--- config.mk ---
export PLATFORM = ihp-sg13g2
export DESIGN_NAME = uart_rx
export DESIGN_NICKNAME = d
export VERILOG_FILES = /design/src/rtl/uart_pkg.sv /design/src/rtl/uart_rx_fifo.sv /design/src/rtl/uart_rx.sv
export SDC_FILE = /design/constraint.sdc
export NUM_CORES = 1
export LEC_CHECK = 0
export ABC_AREA = 0
export BUFFER_PORTS_ARGS = -buffer_cell sg13g2_buf_4
export CAP_MARGIN = 20
export CORE_UTILIZATION = 39
export DETAILED_ROUTE_END_ITERATION = 10
export PLACE_DENSITY_LB_ADDON = 0.3
export RECOVER_POWER = 25
export REMOVE_ABC_BUFFERS = 1
export SYNTH_ARGS = -nofsm -noshare
export SYNTH_HDL_FRONTEND = slang
export SYNTH_HIERARCHICAL = 1
export SYNTH_SLANG_ARGS = --single-unit
--- constraint.sdc ---
create_clock -name clk -period 2.1 [get_ports clk]
set_clock_uncertainty 0.2 [all_clocks]
set_input_delay 0.21 -clock clk [delete_from_list [all_inputs] [get_ports clk]]
set_output_delay 0.21 -clock clk [all_outputs]
set_load 0.005 [all_outputs]
--- src/rtl/uart_pkg.sv ---
// uart_pkg: register map, STATUS bit positions and receiver FSM encoding
// shared by the uart_rx slice.
package uart_pkg;

  // Register select, decoded from addr[2]
  localparam logic REG_DATA   = 1'b0;
  localparam logic REG_STATUS = 1'b1;

  // STATUS register bit positions
  localparam int ST_NE   = 0;
  localparam int ST_FULL = 1;
  localparam int ST_OVR  = 2;
  localparam int ST_FERR = 3;
  localparam int ST_PERR = 4;

  // Receiver frame states
  typedef enum logic [2:0] {
    IDLE,
    START,
    DATA,
    PARITY,
    STOP,
    WAIT_HIGH
  } rx_state_t;

endpackage

--- src/rtl/uart_rx_fifo.sv ---
// uart_rx_fifo: synchronous byte FIFO for the receiver. Pointers carry one
// extra wrap bit so full/empty fall out of a plain compare. A pop on a full
// FIFO frees the head slot in the same cycle, so a simultaneous push is kept.
module uart_rx_fifo #(
  parameter int FIFO_DEPTH = 16
) (
  input  logic                          clk,
  input  logic                          rst_n,
  input  logic                          push,
  input  logic                          pop,
  input  logic [7:0]                    wdata,
  output logic [7:0]                    head,
  output logic [$clog2(FIFO_DEPTH):0]   count,
  output logic                          full,
  output logic                          empty,
  output logic                          overflow
);

  localparam int AW = $clog2(FIFO_DEPTH);

  logic [7:0]  mem [FIFO_DEPTH];
  logic [AW:0] wr_ptr;
  logic [AW:0] rd_ptr;
  logic        do_push;
  logic        do_pop;

  assign empty    = (wr_ptr == rd_ptr);
  assign full     = (wr_ptr[AW] != rd_ptr[AW]) && (wr_ptr[AW-1:0] == rd_ptr[AW-1:0]);
  assign count    = wr_ptr - rd_ptr;
  assign do_pop   = pop && !empty;
  assign do_push  = push && (!full || do_pop);
  assign overflow = push && !do_push;
  assign head     = mem[rd_ptr[AW-1:0]];

  // Advance read/write pointers on accepted pops and pushes
  always_ff @(posedge clk or negedge rst_n) begin
    if (!rst_n) begin
      wr_ptr <= '0;
      rd_ptr <= '0;
    end else begin
      if (do_push) wr_ptr <= wr_ptr + 1'b1;
      if (do_pop)  rd_ptr <= rd_ptr + 1'b1;
    end
  end

  // Storage needs no reset: contents are only visible behind a valid pointer
  always_ff @(posedge clk) begin
    if (do_push) mem[wr_ptr[AW-1:0]] <= wdata;
  end

endmodule

--- src/rtl/uart_rx.sv ---
// uart_rx: 8N1 serial receiver with a receive FIFO and DATA/STATUS registers
// on the CPU peripheral bus. Defining UART_RX_PARITY_EN switches the frame
// to 8E1 and enables the PERR sticky bit in STATUS.
module uart_rx
  import uart_pkg::*;
#(
  parameter int CLK_HZ     = 20_000_000,
  parameter int BAUD       = 115200,
  parameter int FIFO_DEPTH = 16
) (
  input  logic        clk,
  input  logic        rst_n,
  input  logic [31:0] addr,
  input  logic [31:0] din,
  input  logic        wr,
  input  logic        valid,
  output logic [31:0] dout,
  output logic        irq,
  input  logic        rxd
);

  localparam int DIV = CLK_HZ / BAUD;
  localparam int CW  = $clog2(DIV);
  localparam int AW  = $clog2(FIFO_DEPTH);
  localparam logic [CW-1:0] BIT_RELOAD  = CW'(DIV - 1);
  localparam logic [CW-1:0] HALF_RELOAD = CW'(DIV / 2 - 1);

  logic            rxd_meta;
  logic            rxd_s;
  rx_state_t       state;
  logic [CW-1:0]   cnt;
  logic [2:0]      bit_idx;
  logic [7:0]      shreg;
  logic            push_req;
  logic            ferr_pulse;
  logic            valid_q;
  logic            pop_pending;
  logic            data_rd;
  logic            status_w1c;
  logic            fifo_pop;
  logic            ovr;
  logic            ferr;
  logic [7:0]      head;
  logic [AW:0]     count;
  logic            full;
  logic            empty;
  logic            fifo_ovf;
  logic [31:0]     status;
  logic            unused_bus;
`ifdef UART_RX_PARITY_EN
  logic            perr_pulse;
  logic            par_bad;
  logic            perr;
`endif

  // Bring the asynchronous line into the clock domain; idle level is high
  always_ff @(posedge clk or negedge rst_n) begin
    if (!rst_n) begin
      rxd_meta <= 1'b1;
      rxd_s    <= 1'b1;
    end else begin
      rxd_meta <= rxd;
      rxd_s    <= rxd_meta;
    end
  end

  // Frame FSM: half a bit to the start-bit centre, then one bit period per sample
  always_ff @(posedge clk or negedge rst_n) begin
    if (!rst_n) begin
      state      <= IDLE;
      cnt        <= '0;
      bit_idx    <= '0;
      shreg      <= '0;
      push_req   <= 1'b0;
      ferr_pulse <= 1'b0;
`ifdef UART_RX_PARITY_EN
      perr_pulse <= 1'b0;
      par_bad    <= 1'b0;
`endif
    end else begin
      push_req   <= 1'b0;
      ferr_pulse <= 1'b0;
`ifdef UART_RX_PARITY_EN
      perr_pulse <= 1'b0;
`endif
      case (state)
        IDLE: begin
          if (!rxd_s) begin
            state <= START;
            cnt   <= HALF_RELOAD;
          end
        end
        START: begin
          if (cnt != '0) begin
            cnt <= cnt - 1'b1;
          end else if (rxd_s) begin
            state <= IDLE;
          end else begin
            state   <= DATA;
            cnt     <= BIT_RELOAD;
            bit_idx <= '0;
          end
        end
        DATA: begin
          if (cnt != '0) begin
            cnt <= cnt - 1'b1;
          end else begin
            shreg   <= {rxd_s, shreg[7:1]};
            cnt     <= BIT_RELOAD;
            bit_idx <= bit_idx + 1'b1;
            if (bit_idx == 3'd7) begin
`ifdef UART_RX_PARITY_EN
              state <= PARITY;
`else
              state <= STOP;
`endif
            end
          end
        end
`ifdef UART_RX_PARITY_EN
        PARITY: begin
          if (cnt != '0) begin
            cnt <= cnt - 1'b1;
          end else begin
            par_bad    <= rxd_s ^ (^shreg);
            perr_pulse <= rxd_s ^ (^shreg);
            cnt        <= BIT_RELOAD;
            state      <= STOP;
          end
        end
`endif
        STOP: begin
          if (cnt != '0) begin
            cnt <= cnt - 1'b1;
          end else if (rxd_s) begin
`ifdef UART_RX_PARITY_EN
            push_req <= !par_bad;
`else
            push_req <= 1'b1;
`endif
            state <= IDLE;
          end else begin
            ferr_pulse <= 1'b1;
            state      <= WAIT_HIGH;
          end
        end
        WAIT_HIGH: begin
          if (rxd_s) state <= IDLE;
        end
        default: state <= IDLE;
      endcase
    end
  end

  uart_rx_fifo #(
    .FIFO_DEPTH (FIFO_DEPTH)
  ) u_fifo (
    .clk      (clk),
    .rst_n    (rst_n),
    .push     (push_req),
    .pop      (fifo_pop),
    .wdata    (shreg),
    .head     (head),
    .count    (count),
    .full     (full),
    .empty    (empty),
    .overflow (fifo_ovf)
  );

  assign data_rd    = valid && !wr && (addr[2] == REG_DATA);
  assign status_w1c = valid && !valid_q && wr && (addr[2] == REG_STATUS);
  assign fifo_pop   = pop_pending && !valid;
  assign irq        = !empty;

  // A DATA read pops once, in the first cycle after the strobe drops
  always_ff @(posedge clk or negedge rst_n) begin
    if (!rst_n) begin
      valid_q     <= 1'b0;
      pop_pending <= 1'b0;
    end else begin
      valid_q <= valid;
      if (data_rd) begin
        pop_pending <= 1'b1;
      end else if (!valid) begin
        pop_pending <= 1'b0;
      end
    end
  end

  // Sticky error bits: a new error in the same cycle as a clear keeps the bit set
  always_ff @(posedge clk or negedge rst_n) begin
    if (!rst_n) begin
      ovr  <= 1'b0;
      ferr <= 1'b0;
`ifdef UART_RX_PARITY_EN
      perr <= 1'b0;
`endif
    end else begin
      ovr  <= fifo_ovf   | (ovr  & ~(status_w1c & din[ST_OVR]));
      ferr <= ferr_pulse | (ferr & ~(status_w1c & din[ST_FERR]));
`ifdef UART_RX_PARITY_EN
      perr <= perr_pulse | (perr & ~(status_w1c & din[ST_PERR]));
`endif
    end
  end

  // Read mux straight from current register state
  always_comb begin
    status          = '0;
    status[ST_NE]   = !empty;
    status[ST_FULL] = full;
    status[ST_OVR]  = ovr;
    status[ST_FERR] = ferr;
`ifdef UART_RX_PARITY_EN
    status[ST_PERR] = perr;
`else
    status[ST_PERR] = 1'b0;
`endif
    status[15:8]    = 8'(count);
    if (addr[2] == REG_DATA) begin
      dout = {23'b0, !empty, head};
    end else begin
      dout = status;
    end
  end

  // Bus bits outside the decoded register fields
`ifdef UART_RX_PARITY_EN
  assign unused_bus = ^{addr[31:3], addr[1:0], din[31:5], din[1:0]};
`else
  assign unused_bus = ^{addr[31:3], addr[1:0], din[31:5], din[ST_PERR], din[1:0]};
`endif

endmodule

======== Word-level counts from Yosys, hierarchy flattened ========
Memories as Yosys holds them, arrays and structs flattened.
Index checks and enable logic that the tools add are counted.
storage, ports and cells
  memories ................................ 1
  output and inout port bits .............. 33
  bits of input ports ..................... 69
  flip-flop bits (word level) ............. 40
  word-level logic and storage cells ...... 103
  bits in writable memories ............... 128
memory list
  name        words  width  read ports  clocked after memory_dff  write ports  line                text
  u_fifo.mem  16     8      1           0                         1            uart_rx_fifo.sv:21  logic [7:0] mem [FIFO_DEPTH];
cells by class
  reduce and logical (&&, ||, !) cells .... 25
  add/subtract/negate cells ............... 5
  equal/unequal tests ..................... 18
  bitwise gates (word level) .............. 10
  mux-type cells .......................... 30
operators with widths
  cell                                                                 number
  8-bit 2-to-1 mux                                                     5
  8-bit one-hot mux with 4 select lines                                1
  3-bit 2-to-1 mux                                                     10
  2-bit inequality test (second input constant)                        8
  3-bit one-hot mux with 5 select lines                                1
  13-bit 2-to-1 mux                                                    1
  5-bit by 1-bit adder with 5-bit output (second input constant)       2
  1-bit logical AND                                                    10
  1-bit 2-to-1 mux                                                     10
  3-bit == test (second input constant)                                3
  4-bit AND reduction                                                  2
  8-bit nonzero test                                                   1
  8-bit by 1-bit subtractor with 8-bit output (second input constant)  1
  1-bit zero test                                                      6
  3-bit one-hot mux with 2 select lines                                1
  6-bit AND reduction                                                  1
  5-bit == test                                                        1
  5-bit subtractor                                                     1
  1-bit AND                                                            4
  4-bit == test                                                        1
  1-bit inverter                                                       4
  4-bit nonzero test                                                   1
  3-bit by 1-bit adder with 3-bit output (second input constant)       1
  3-bit by 1-bit == test with 1-bit output (second input constant)     1
  10 further kinds                                                     11

======== Logic depth before layout (Yosys ltp) ========
Gate-level depths: netlist of the first run.
  word-level depth ........................ 8
  gate-level depth with buffers ........... 9

======== By module ========
The synthesis of the first run kept the hierarchy.
by module, submodules not included
  module        cells each  area an instance (sq um)  times used
  uart_rx_fifo  438         12132.9                   1
  uart_rx       190         3030.0                    1

======== Least setup slack after synthesis of the first run ========
Ideal clock, no wire load.
  path kind ............................... reg-to-output
  start ................................... register u_fifo.rd_ptr[0]
  end ..................................... output dout[1]
  buffers on the path ..................... 2
  stages on the path, launching flop included .. 6
  path slack .............................. 474 ps
  arrival time ............................ 1216 ps
  required time ........................... 1690 ps
  cells stage by stage .................... dfrbpq_1 buf_8 buf_1 mux4_1 mux4_1 mux2_1
on the way
  elaborated cells on any way between the ends .. 4
  those cells by class .................... eq/ne (1); mux (1); reduce/logical (1); memory (1)
RTL lines
  element                 line                text
  start, declared         uart_rx_fifo.sv:23  logic [AW:0] rd_ptr;
  start signal, assigned  uart_rx_fifo.sv:42  if (do_pop) rd_ptr <= rd_ptr + 1'b1;
  memory 16 x 8 bit       -
  net head[1]             uart_rx.sv:43       logic [7:0] head;
  13-bit 2-to-1 mux       uart_rx.sv:220      if (addr[2] == REG_DATA) begin
  end, declared           uart_rx.sv:17       output logic [31:0] dout,
The timed path passes the listed nets, and every way through them passes these cells.

======== Worst setup path after layout of the first run ========
  start ................................... input valid
  end ..................................... memory u_fifo.mem[6][7]
on the way
  cells in the longest elaborated chain, start to end .. 7
RTL lines
  element                                 line                text
  start, declared                         uart_rx.sv:16       input logic valid,
  1-bit zero test                         -
  1-bit logical AND                       uart_rx.sv:172      assign fifo_pop = pop_pending && !valid;
  net fifo_pop                            uart_rx.sv:40       logic fifo_pop;
  1-bit logical AND                       uart_rx_fifo.sv:30  assign do_pop = pop && !empty;
  1-bit logical OR                        uart_rx_fifo.sv:31  assign do_push = push && (!full || do_pop);
  1-bit logical AND                       uart_rx_fifo.sv:31
  1-bit 2-to-1 mux                        uart_rx_fifo.sv:48  if (do_push) mem[wr_ptr[AW-1:0]] <= wdata;
  1-bit 2-to-1 mux (implied by the code)  uart_rx_fifo.sv:48
  end, declared                           uart_rx_fifo.sv:21
The timed path passes the listed nets, and every way through them passes these cells.

==> impl_results.md, run 1 <==
- Die height: 232 um
- Distinct cells, synth: 36
- Post-detail-place hpwl: between 15 and 20 mm
- Worst endpoint data arrival time: just over 2000 ps
- Die width: 232 um
- Max Cap Viol: 0
- CTS max path bufs: 3
- Sw Ratio: 18.3%
- Num tapcells: 0
- CTS tree: done
- Worst R2R Path Depth: 5
- Main synth FF type: dfrbpq_1
- Rel. slew slack: 65.4%
- Final Cycle Share: 95.3%
- Net switching power: about 1700 uW
- Clock power frac: between 30% and 40%
- Reg2reg setup slack: around 170 ps
- Pwr dens: about 530 nW/um^2
- GRT Util Overall: under 10%
- Initial antenna violation count: 0
- Clock-pin slew on the worst setup and hold paths: 30 ps
- Share of Yosys cell area claimed by the top area cell type: between 50 and 60%
- Antenna fix cells: 0
- P_int: approximately 7800 uW
- Core ar.: roughly 38,000 um^2
- Max IR drop VDD: 0.00783 V
- Setup WS post-layout: ~100 ps
- Max H-tree Level: 5
- Worst-margin pin slew: between 800 and 900 ps
- Worst path slowest cell: nor3_1
- Failing checks: max-fanout violations
- Post-Route WL: between 20 and 30 mm
- CTS root buffer: buf_8
- Top cell type by total area after synthesis: dfrbpq_1
- Layout cell share with drive strength beyond 1: 11.9%
- Critical path data required time: 2150 ps
- Post-synthesis sequential area ratio: approximately 54%
- Comb pwr share: between 10% and 20%
- Hold Crit Depth: 1
- Row cnt: 51
- Setup tns final: 0 ps
- Final max-slew violation count: 0
- HP Class: flip-flop to flip-flop
- Hold Crit Start: ferr_pulse
- Global route overflow: 0
- Crit path launch type: input pin
- Mapped Area: roughly 15,000 um^2
- Crit. End Element: flip-flop
- CTS Sinks: 168
- Synth top area cells: dfrbpq_1 (54%), mux2_1 (17%), mux4_1 (10%), buf_1 (2.3%), buf_4 (1.8%)
- Final instance area: 17,900 um^2
- Worst Hold End: ferr
- Worst r2r src: pop_pending
- Post-Place Worst Slack: 21.6 ps
- Mean routed wirelength per cell: 30.5 um
- Max-fanout violation count: 1
- Crit path max-delay family: simple AND/OR/NAND/NOR gates
- RSZ-0062 raised after global routing: no
- Warning count from the yosys run: 4
- DR iter-0 viols: approximately 250
- Final nets: approximately 910
- Bufs and invs on worst path: 2
- Number of filler cells placed in the layout: about 2,000
- Cts bufs inserted: just under 50
- Largest net degree at the start of global routing: 17
- Routed vias: a little over 5,000
- Worst r2r dst: u_fifo/mem[6][7]
- CP peak stage delay: 690 ps
- Outcome: finished with violations
- Die ar.: roughly 54,000 um^2
- Tmin final: between 2000 and 2500 ps
- IO buf count: 21
- Avg Inst Size Synth: between 20 and 25 um^2
- Pre-antenna DRT Iters: 4
- Cells along the critical path: dlygate4sd3_1, buf_4, nor2b_1, nand2b_1, nor2_2, nor3_1, mux2_1
- Commonest non-fill, non-tap cell in the layout: dfrbpq_1
- Synth Register Bits: approximately 170
- Final ANT Viol Nets: 0
- Mapped Cells: approximately 630
- Initial core utilization: around two fifths
- Drt via density: roughly 6.1
- Sequential fraction of design power: about 48%
- Fmax: ~500 MHz
- Number of global-route vias before repair: ~5,600
- Most frequent cells in the layout: dfrbpq_1 (166), mux2_1 (141), tiehi (128), buf_1 (48), mux4_1 (40)
- Placed Area: around 16,000 um^2
- Leakage: 1.38 uW
- Final hold viol count: 0
- Crit. path cell count: 7
- Critical path peak fanout: 8
- # IOs: roughly 100
- First-pass GRT wire length: about 40 mm
- Worst setup path class: input pin to flip-flop
- Area growth, synth to finish: 18.2%
- DRC Markers: 0
- Final setup violating endpoints: 0
- RePlAce Congestion: roughly 0.46
- Later-pin clock latency in the skew report: approximately 370 ps
## power groups by stage
stage | sequential [uW] | clock (uW) | combinational, uW
4_1_cts | 4550 | 3350 | 1650
2_1_floorplan | 4760 | 0 | 1160
3_5_place_dp | 4580 | 0 | 1600
5_1_grt | 4560 | 3490 | 1780
6_report | 4550 | 3310 | 1690
3_3_place_gp | 4570 | 0 | 1580
## metrics by stage
step / total power (uW) / instances / hold slack, ps / util [%]
after floorplan: 5920 / 695 / -16.4 / -
after global placement: 6160 / 773 / -14.4 / 42.5
after CTS: 9550 / 837 / 68.5 / 47.0
after detailed placement: 6180 / 773 / -15.8 / 42.5
final: 9550 / 843 / 66.4 / 47.2
after global routing: 9830 / 843 / 76.7 / 47.2
## metal layers
layer | up-vias | global-route usage, % | wire length (um)
Metal1 | 2688 | - | -
Metal2 | 2402 | 16.8 | 14500
Metal3 | 83 | 9.76 | 10800
Metal4 | 0 | 0 | 484
Metal5 | - | 0 | 0
## flip-flops by register name (all words and copies together) (netlist names)
| signal | flops |
|---|---|
| push_req | 1 |
| ferr_pulse | 1 |
| ovr | 1 |
| u_fifo/wr_ptr | 5 |
| rxd_meta | 1 |
| u_fifo/rd_ptr | 5 |
| bit_idx | 3 |
| rxd_s | 1 |
| pop_pending | 1 |
| u_fifo/mem | 128 |
| valid_q | 1 |
| cnt | 8 |
| shreg | 8 |
| ferr | 1 |
| state | 3 |
## cells by family (layout without fill, tap and decap cells)
logic type | count (synthesis) | after routing | share of synthesized area, %
buf+inv | 91 | 161 | 6.01
other cells | 2 | 147 | 0.0957
xor+xnor | 21 | 21 | 2.01
flops | 168 | 168 | 54.3
compound gates | 50 | 50 | 3.23
mux | 181 | 181 | 26.9
simple gates | 115 | 115 | 7.45
## final cells by class
cell class | count | area, um^2 | area share [%]
Timing Repair Buffer | 91 | 978 | 5.46
Sequential cell | 168 | 8230 | 46.0
Clock inverter | 8 | 43.5 | 0.243
Clock buffer | 49 | 1500 | 8.39
Multi-Input combinational cell | 367 | 6020 | 33.6
Inverter | 13 | 70.8 | 0.395
Tie cell | 147 | 1070 | 5.95
## worst max-delay path by stage
stage / start / end / slack, ps
2_1_floorplan: u_fifo/rd_ptr[0] / u_fifo/mem[12][1] / -650
3_3_place_gp: u_fifo/rd_ptr[3] / u_fifo/mem[7][5] / 40
3_5_place_dp: valid / u_fifo/mem[2][4] / 20
4_1_cts: u_fifo/rd_ptr[3] / u_fifo/mem[7][4] / -5
5_1_grt: u_fifo/rd_ptr[1] / dout[8] / 6
6_report: valid / u_fifo/mem[6][7] / 100
## timing repair
action                                  in CTS  in global routing
hold buffers                                 7                  0
pin swaps                                    1                  6
resized for setup                           17                 13
endpoints found under the setup margin      11                 56
endpoints found under the hold margin       12                  0
setup buffers                                0                  6
## synth_stat cells, types with 2 or more instances
| master | count |
|---|---|
| nor4_2 | 6 |
| buf_4 | 19 |
| buf_2 | 3 |
| a21o_1 | 4 |
| nand2b_1 | 10 |
| or2_1 | 2 |
| mux2_1 | 141 |
| nor2_1 | 25 |
| nand3_1 | 4 |
| nor4_1 | 2 |
| a221oi_1 | 3 |
| nor3_1 | 10 |
| xnor2_1 | 12 |
| nand3b_1 | 2 |
| nor2b_1 | 10 |
| or4_1 | 5 |
| nand2_1 | 16 |
| nand4_1 | 9 |
| buf_8 | 8 |
| inv_1 | 13 |
| xor2_1 | 9 |
| buf_1 | 48 |
| mux4_1 | 40 |
| and2_1 | 6 |
| dfrbpq_1 | 168 |
| o21ai_1 | 26 |
| and3_1 | 3 |
| a21oi_1 | 16 |
## worst reg2reg max path, stage by stage (launching register included)
cell      delay (ps)
dfrbpq_1         180
nor2b_1          180
nand2b_1         150
nor2_2           100
nor3_1           690
mux2_1           300
Power figures use the tool's default switching activity.
==> run 2: changes to the inputs <==
BUFFER_PORTS_ARGS = -buffer_cell sg13g2_buf_1   (was -buffer_cell sg13g2_buf_4)
==> impl_results.md, run 2 (same netlist as run 1, synthesis figures left out) <==
- Outcome: finished with violations (unchanged)
- Failing checks: negative hold slack, max-fanout violations (was max-fanout violations)
- Wire length on Metal4: 289 um (was 484 um)
- Initial core utilization: 40.0% (unchanged)
- Row cnt: 51 (unchanged)
- RSZ-0062 raised after global routing: yes (was no)
- Final max-slew violation count: 0 (unchanged)
- Placed Area: 16,000 um^2 (was 16,100 um^2)
- Crit. End Element: output pin (was flip-flop)
- Area growth, synth to finish: 17.5% (was 18.2%)
- CTS max path bufs: 3 (unchanged)
- Layout cell share with drive strength beyond 1: 10.0% (was 11.9%)
- Final setup violating endpoints: 0 (unchanged)
- Metal4 usage: 0.0323% (was 0%)
- Final hold viol count: 1 (was 0)
- Worst endpoint data arrival time: 1540 ps (was 2050 ps)
- DRC Markers: 0 (unchanged)
- Cts bufs inserted: 49 (unchanged)
- RePlAce Congestion: 0.460 (was 0.461)
- Routed vias: 5,127 (was 5,173)
- Die width: 232 um (unchanged)
- Largest net degree at the start of global routing: 17 (unchanged)
- Metal3 wire len: 10.8 mm (about the same)
- WHS: -0.458 ps (was 66.4 ps)
- Final nets: 910 (was 906)
- Leakage: 1.37 uW (was 1.38 uW)
- CTS Sinks: 168 (unchanged)
- Initial antenna violation count: 0 (unchanged)
- Global route overflow: 0 (unchanged)
- Core ar.: 37,900 um^2 (unchanged)
- Metal2 usage: 16.3% (was 16.8%)
- HP Class: flip-flop to flip-flop (unchanged)
- Pre-antenna DRT Iters: 4 (unchanged)
- DR iter-0 viols: 210 (was 253)
- Crit path launch type: flip-flop (was input pin)
- Worst-margin pin slew: 619 ps (was 868 ps)
- Net switching power: 1750 uW (about the same)
- Number of global-route vias before repair: 5,658 (was 5,635)
- Antenna fix cells: 0 (unchanged)
- Worst path slowest cell: mux4_1 (was nor3_1)
- Placed cells: 779 (was 773)
- Cells along the critical path: buf_8, buf_8, buf_4, mux4_1, mux4_1, mux2_1, buf_1 (was dlygate4sd3_1, buf_4, nor2b_1, nand2b_1, nor2_2, nor3_1, mux2_1)
- Critical path peak fanout: 7 (was 8)
- Post-Route WL: 25.5 mm (was 25.7 mm)
- CTS tree: done (unchanged)
- Die ar.: 53,900 um^2 (unchanged)
- Critical path data required time: 1690 ps (was 2150 ps)
- Later-pin clock latency in the skew report: 380 ps (was 370 ps)
- Commonest non-fill, non-tap cell in the layout: dfrbpq_1 (unchanged)
- Number of filler cells placed in the layout: 2,090 (was 2,055)
- CTS root buffer: buf_8 (unchanged)
- Die height: 232 um (unchanged)
- GRT Util Overall: 6.38% (was 6.46%)
- Post-detail-place hpwl: 18.6 mm (was 18.8 mm)
- Clock power frac: 34.7% (about the same)
- IO buf count: 21 (unchanged)
- Sequential fraction of design power: 47.7% (was 47.6%)
- Final instance area: 17,800 um^2 (was 17,900 um^2)
- P_int: 7790 uW (was 7800 uW)
- Max-fanout violation count: 1 (unchanged)
- Max Cap Viol: 0 (unchanged)
- Max H-tree Level: 5 (unchanged)
- Worst setup path class: flip-flop to output pin (was input pin to flip-flop)
- Max IR drop VDD: 0.00595 V (was 0.00783 V)
- Pwr dens: 536 nW/um^2 (was 533 nW/um^2)
- Final ANT Viol Nets: 0 (unchanged)
- Final Cycle Share: 92.9% (was 95.3%)
- Fmax: 512 MHz (was 499 MHz)
- Largest register FFs: 128 (unchanged)
- CP peak stage delay: 230 ps (was 690 ps)
- Comb pwr share: 17.7% (about the same)
- Rel. slew slack: 75.3% (was 65.4%)
- Non-filler cells, final: 847 (was 843)
- # IOs: 102 (unchanged)
- Total power draw: 9540 uW (was 9550 uW)
- First-pass GRT wire length: 39.7 mm (was 40.1 mm)
- DRT Metal2 WL: 14.3 mm (was 14.5 mm)
- GR Util Metal3: 9.89% (was 9.76%)
- Num tapcells: 0 (unchanged)
- Gr busiest metal: Metal2 (unchanged)
- Tmin final: 1950 ps (was 2000 ps)
- Most frequent cells in the layout: dfrbpq_1 (165), mux2_1 (141), tiehi (128), buf_1 (69), mux4_1 (40) (was dfrbpq_1 (166), mux2_1 (141), tiehi (128), buf_1 (48), mux4_1 (40))
- Layout Utilization: 47.0% (was 47.2%)
- Clock-pin slew on the worst setup and hold paths: 20 ps (was 30 ps)
- Drt via density: 6.05 (was 6.14)
- Sw Ratio: 18.3% (about the same)
- Mean routed wirelength per cell: 30.1 um (was 30.5 um)
==> run 2: worst max-delay path: cells and delay by family (launching register included) <==
kind,cells,cell delay (ps)
multiplexers,3,580
buffers and inverters,4,390
flip-flops,1,200
==> run 2: worst paths after layout <==
check                                 startpoint               end  slack, ps  cells past startpoint
worst min register to register          rxd_meta             rxd_s       -0.5                      0
worst max register to register  u_fifo/wr_ptr[1]  u_fifo/mem[3][6]        210                      6
min in group asynchronous                  rst_n            cnt[4]        300                      2
worst min-delay path                    rxd_meta             rxd_s       -0.5                      0
max in group asynchronous                  rst_n          shreg[4]        830                      4
worst max-delay path            u_fifo/rd_ptr[0]           dout[1]        150                      7
==> run 2: stage by stage <==
| stage | setup WS [ps] | setup TNS (ps) | hold WS (ps) |
|---|---|---|---|
| final | 148 | 0 | -0.458 |
| after global routing | -1.55 | -1.55 | 4.48 |
| after CTS | 11.8 | 0 | 3.52 |
| after detailed placement | 128 | 0 | -15.0 |
| after global placement | 124 | 0 | -14.3 |
| after floorplan | -646 | -81110 | -16.4 |
==> run 2: power groups by stage <==
stage	Sequential, uW	Combinational (uW)	Clock, uW
5_1_grt	4550	1790	3490
4_1_cts	4550	1630	3360
3_3_place_gp	4570	1550	0
2_1_floorplan	4760	1160	0
6_report	4550	1680	3310
3_5_place_dp	4580	1590	0
==> run 2: layout make-up <==
cell class              instances  area, um^2  share of cell area [%]
clock buffers                  49        1500                    8.44
clock inverters                 8        43.5                   0.244
inverters                      13        70.8                   0.397
multi-input cells             367        6010                    33.7
flip-flops and latches        168        8240                    46.2
tie cells                     147        1070                    5.99
repair buffers                 95         885                    4.97
==> run 2: per-layer routing <==
| layer | part of all wire (%) | vias to the layer above |
|---|---|---|
| Metal5 | 0 | - |
| Metal2 | 56 | 2368 |
| Metal1 | - | 2696 |
| Metal4 | 1.1 | 0 |
| Metal3 | 42 | 63 |
==> run 2: what timing repair did <==
| action | CTS | global route |
|---|---|---|
| hold endpoints to repair | 11 | 0 |
| setup buffers | 0 | 5 |
| gates resized for setup | 10 | 16 |
| endpoints found under the setup margin | 8 | 48 |
| hold buffers | 6 | 0 |
| pin swaps | 0 | 3 |
==> run 3: changes to the inputs <==
ABC_CLOCK_PERIOD_IN_PS = 2100   (was unset)
MAX_ROUTING_LAYER = Metal4   (was unset)
SETUP_SLACK_MARGIN = 0.5   (was unset)
==> impl_results.md, run 3 (same netlist as run 1, synthesis figures left out) <==
- Largest net degree at the start of global routing: 17 (unchanged)
- IO buf count: 21 (unchanged)
- Reg2reg setup slack: 430 ps (was 210 ps)
- Commonest non-fill, non-tap cell in the layout: dfrbpq_1 (unchanged)
- Largest register FFs: 128 (unchanged)
- Num tapcells: 0 (unchanged)
- Max H-tree Level: 5 (unchanged)
- Number of global-route vias before repair: 5,780 (was 5,658)
- Routed vias: 5,344 (was 5,127)
- Cts bufs inserted: 49 (unchanged)
- GRT Util Overall: 8.92% (was 6.38%)
- Worst setup path class: flip-flop to output pin (unchanged)
- CTS Sinks: 168 (unchanged)
- Final setup violating endpoints: 0 (unchanged)
- Hold Crit Start: rxd_meta (unchanged)
- Critical path peak fanout: 6 (was 7)
- Worst R2R Path Depth: 12 (was 6)
- Final instance area: 18,700 um^2 (was 17,800 um^2)
- Die height: 232 um (unchanged)
- RePlAce Congestion: 0.566 (was 0.460)
- Layout cell share with drive strength beyond 1: 16.5% (was 10.0%)
- Cells along the critical path: buf_8, buf_16, buf_1, mux4_1, mux4_1, mux2_1, buf_1 (was buf_8, buf_8, buf_4, mux4_1, mux4_1, mux2_1, buf_1)
- Die ar.: 53,900 um^2 (unchanged)
- Drt via density: 5.96 (was 6.05)
- Placed Area: 16,000 um^2 (unchanged)
- Fmax: 523 MHz (was 512 MHz)
- DRC Markers: 0 (unchanged)
- Final max-slew violation count: 0 (unchanged)
- Critical path data required time: 1690 ps (about the same)
- Post-Route WL: 26.5 mm (was 25.5 mm)
- Tmin final: 1910 ps (was 1950 ps)
- Row cnt: 51 (unchanged)
- Worst Hold End: rxd_s (unchanged)
- Hold Crit Depth: 0 (unchanged)
- Total power draw: 9810 uW (was 9540 uW)
- Core ar.: 37,900 um^2 (unchanged)
- DR iter-0 viols: 243 (was 210)
- Post-detail-place hpwl: 18.6 mm (unchanged)
- Leakage: 1.34 uW (was 1.37 uW)
- CTS root buffer: buf_8 (unchanged)
- Max-fanout violation count: 1 (unchanged)
- Initial core utilization: 40.0% (unchanged)
- Final Cycle Share: 91.0% (was 92.9%)
- HP Class: flip-flop to flip-flop (unchanged)
- Final hold viol count: 0 (was 1)
- Max Cap Viol: 0 (unchanged)
- Crit path launch type: flip-flop (unchanged)
- Area growth, synth to finish: 23.5% (was 17.5%)
- Die width: 232 um (unchanged)
- # IOs: 102 (unchanged)
- WHS: 0.348 ps (was -0.458 ps)
- Most frequent cells in the layout: dfrbpq_1 (163), mux2_1 (141), tiehi (128), buf_1 (81), buf_8 (54) (was dfrbpq_1 (165), mux2_1 (141), tiehi (128), buf_1 (69), mux4_1 (40))
- CP peak stage delay: 250 ps (was 230 ps)
- Worst path slowest cell: mux4_1 (unchanged)
- Antenna fix cells: 0 (unchanged)
- Outcome: finished with violations (unchanged)
- Worst-margin pin slew: 374 ps (was 619 ps)
- First-pass GRT wire length: 40.3 mm (was 39.7 mm)
- Worst endpoint data arrival time: 1500 ps (was 1540 ps)
- CTS tree: done (unchanged)
- Pre-antenna DRT Iters: 4 (unchanged)
- Final nets: 960 (was 910)
- Final ANT Viol Nets: 0 (unchanged)
- Pwr dens: 524 nW/um^2 (was 536 nW/um^2)
- RSZ-0062 raised after global routing: yes (unchanged)
- CTS max path bufs: 3 (unchanged)
- Rel. slew slack: 85.1% (was 75.3%)
- Later-pin clock latency in the skew report: 370 ps (was 380 ps)
- Failing checks: max-fanout violations (was negative hold slack, max-fanout violations)
- Clock-pin slew on the worst setup and hold paths: 30 ps (was 20 ps)
- Worst r2r dst: u_fifo/mem[7][1] (was u_fifo/mem[3][6])
- Global route overflow: 0 (unchanged)
- Initial antenna violation count: 0 (unchanged)
- Worst r2r src: u_fifo/rd_ptr[0] (was u_fifo/wr_ptr[1])
- Mean routed wirelength per cell: 29.5 um (was 30.1 um)
- Crit. End Element: output pin (unchanged)
- Max IR drop VDD: 0.00778 V (was 0.00595 V)
==> run 3: cell types whose count changed in the layout (fill, tap and decap cells not counted), moves of 3 or more <==
cell    change
buf_2      +18
buf_8      +16
buf_1      +12
nor2_1      -8
nor2_2      +8
nor3_1      -5
nor3_2      +5
buf_16      +4
or4_1       -3
or4_2       +3
==> run 3: report_power, final <==
part | internal, uW | switching [uW]
logic | 1240 | 701
clock network | 2270 | 1050
registers | 4470 | 78.8
total | 7980 | 1830
==> run 3: worst max-delay path by stage <==
stage,start,endpoint,slack (ps)
floorplan,u_fifo/rd_ptr[0],u_fifo/mem[12][1],-650
CTS,u_fifo/rd_ptr[0],dout[1],150
global route,u_fifo/rd_ptr[0],dout[3],90
finish,u_fifo/rd_ptr[0],dout[3],190
detailed placement,valid,u_fifo/mem[3][6],130
global placement,valid,u_fifo/mem[3][5],120
==> run 3: worst max-delay path: cells and delay by family, from the launching register on <==
family | cells | cell delay [ps]
DFF | 1 | 190
buffers and inverters | 4 | 340
muxes | 3 | 590
==> run 3: layout make-up <==
type	count	area, um^2
Fill cell	2027	19200
Sequential cell	168	8240
Multi-Input combinational cell	367	6100
Timing Repair Buffer	145	1690
Clock buffer	49	1500
Tie cell	147	1070
Inverter	13	72.6
Clock inverter	8	43.5
==> run 3: through the flow <==
step / setup TNS [ps] / setup WS [ps] / util (%) / std cells
floorplan: -81110 / -646 / - / 695
global placement: 0 / 124 / 42.3 / 779
detailed placement: 0 / 128 / 42.3 / 779
CTS: 0 / 153 / 47.8 / 861
global route: 0 / 85.1 / 49.4 / 897
finish: 0 / 188 / 49.4 / 897
==> run 3: timing repair <==
action                                  CTS  global route
setup buffers                            19            36
pin swaps                                15            25
endpoints found under the hold margin    11             0
resized for setup                        57            61
hold buffers                              6             0
endpoints found under the setup margin  145           151
==> run 3: metal layers <==
metal   up-vias  part of all wire, %  global-route usage (%)  wire (um)
Metal4        0                  1.7                  0.0323        443
Metal1     2794                    -                       -          -
Metal2     2465                   57                    16.5      15000
Metal5        -                    0                       -          0
Metal3       85                   42                    9.91      11100
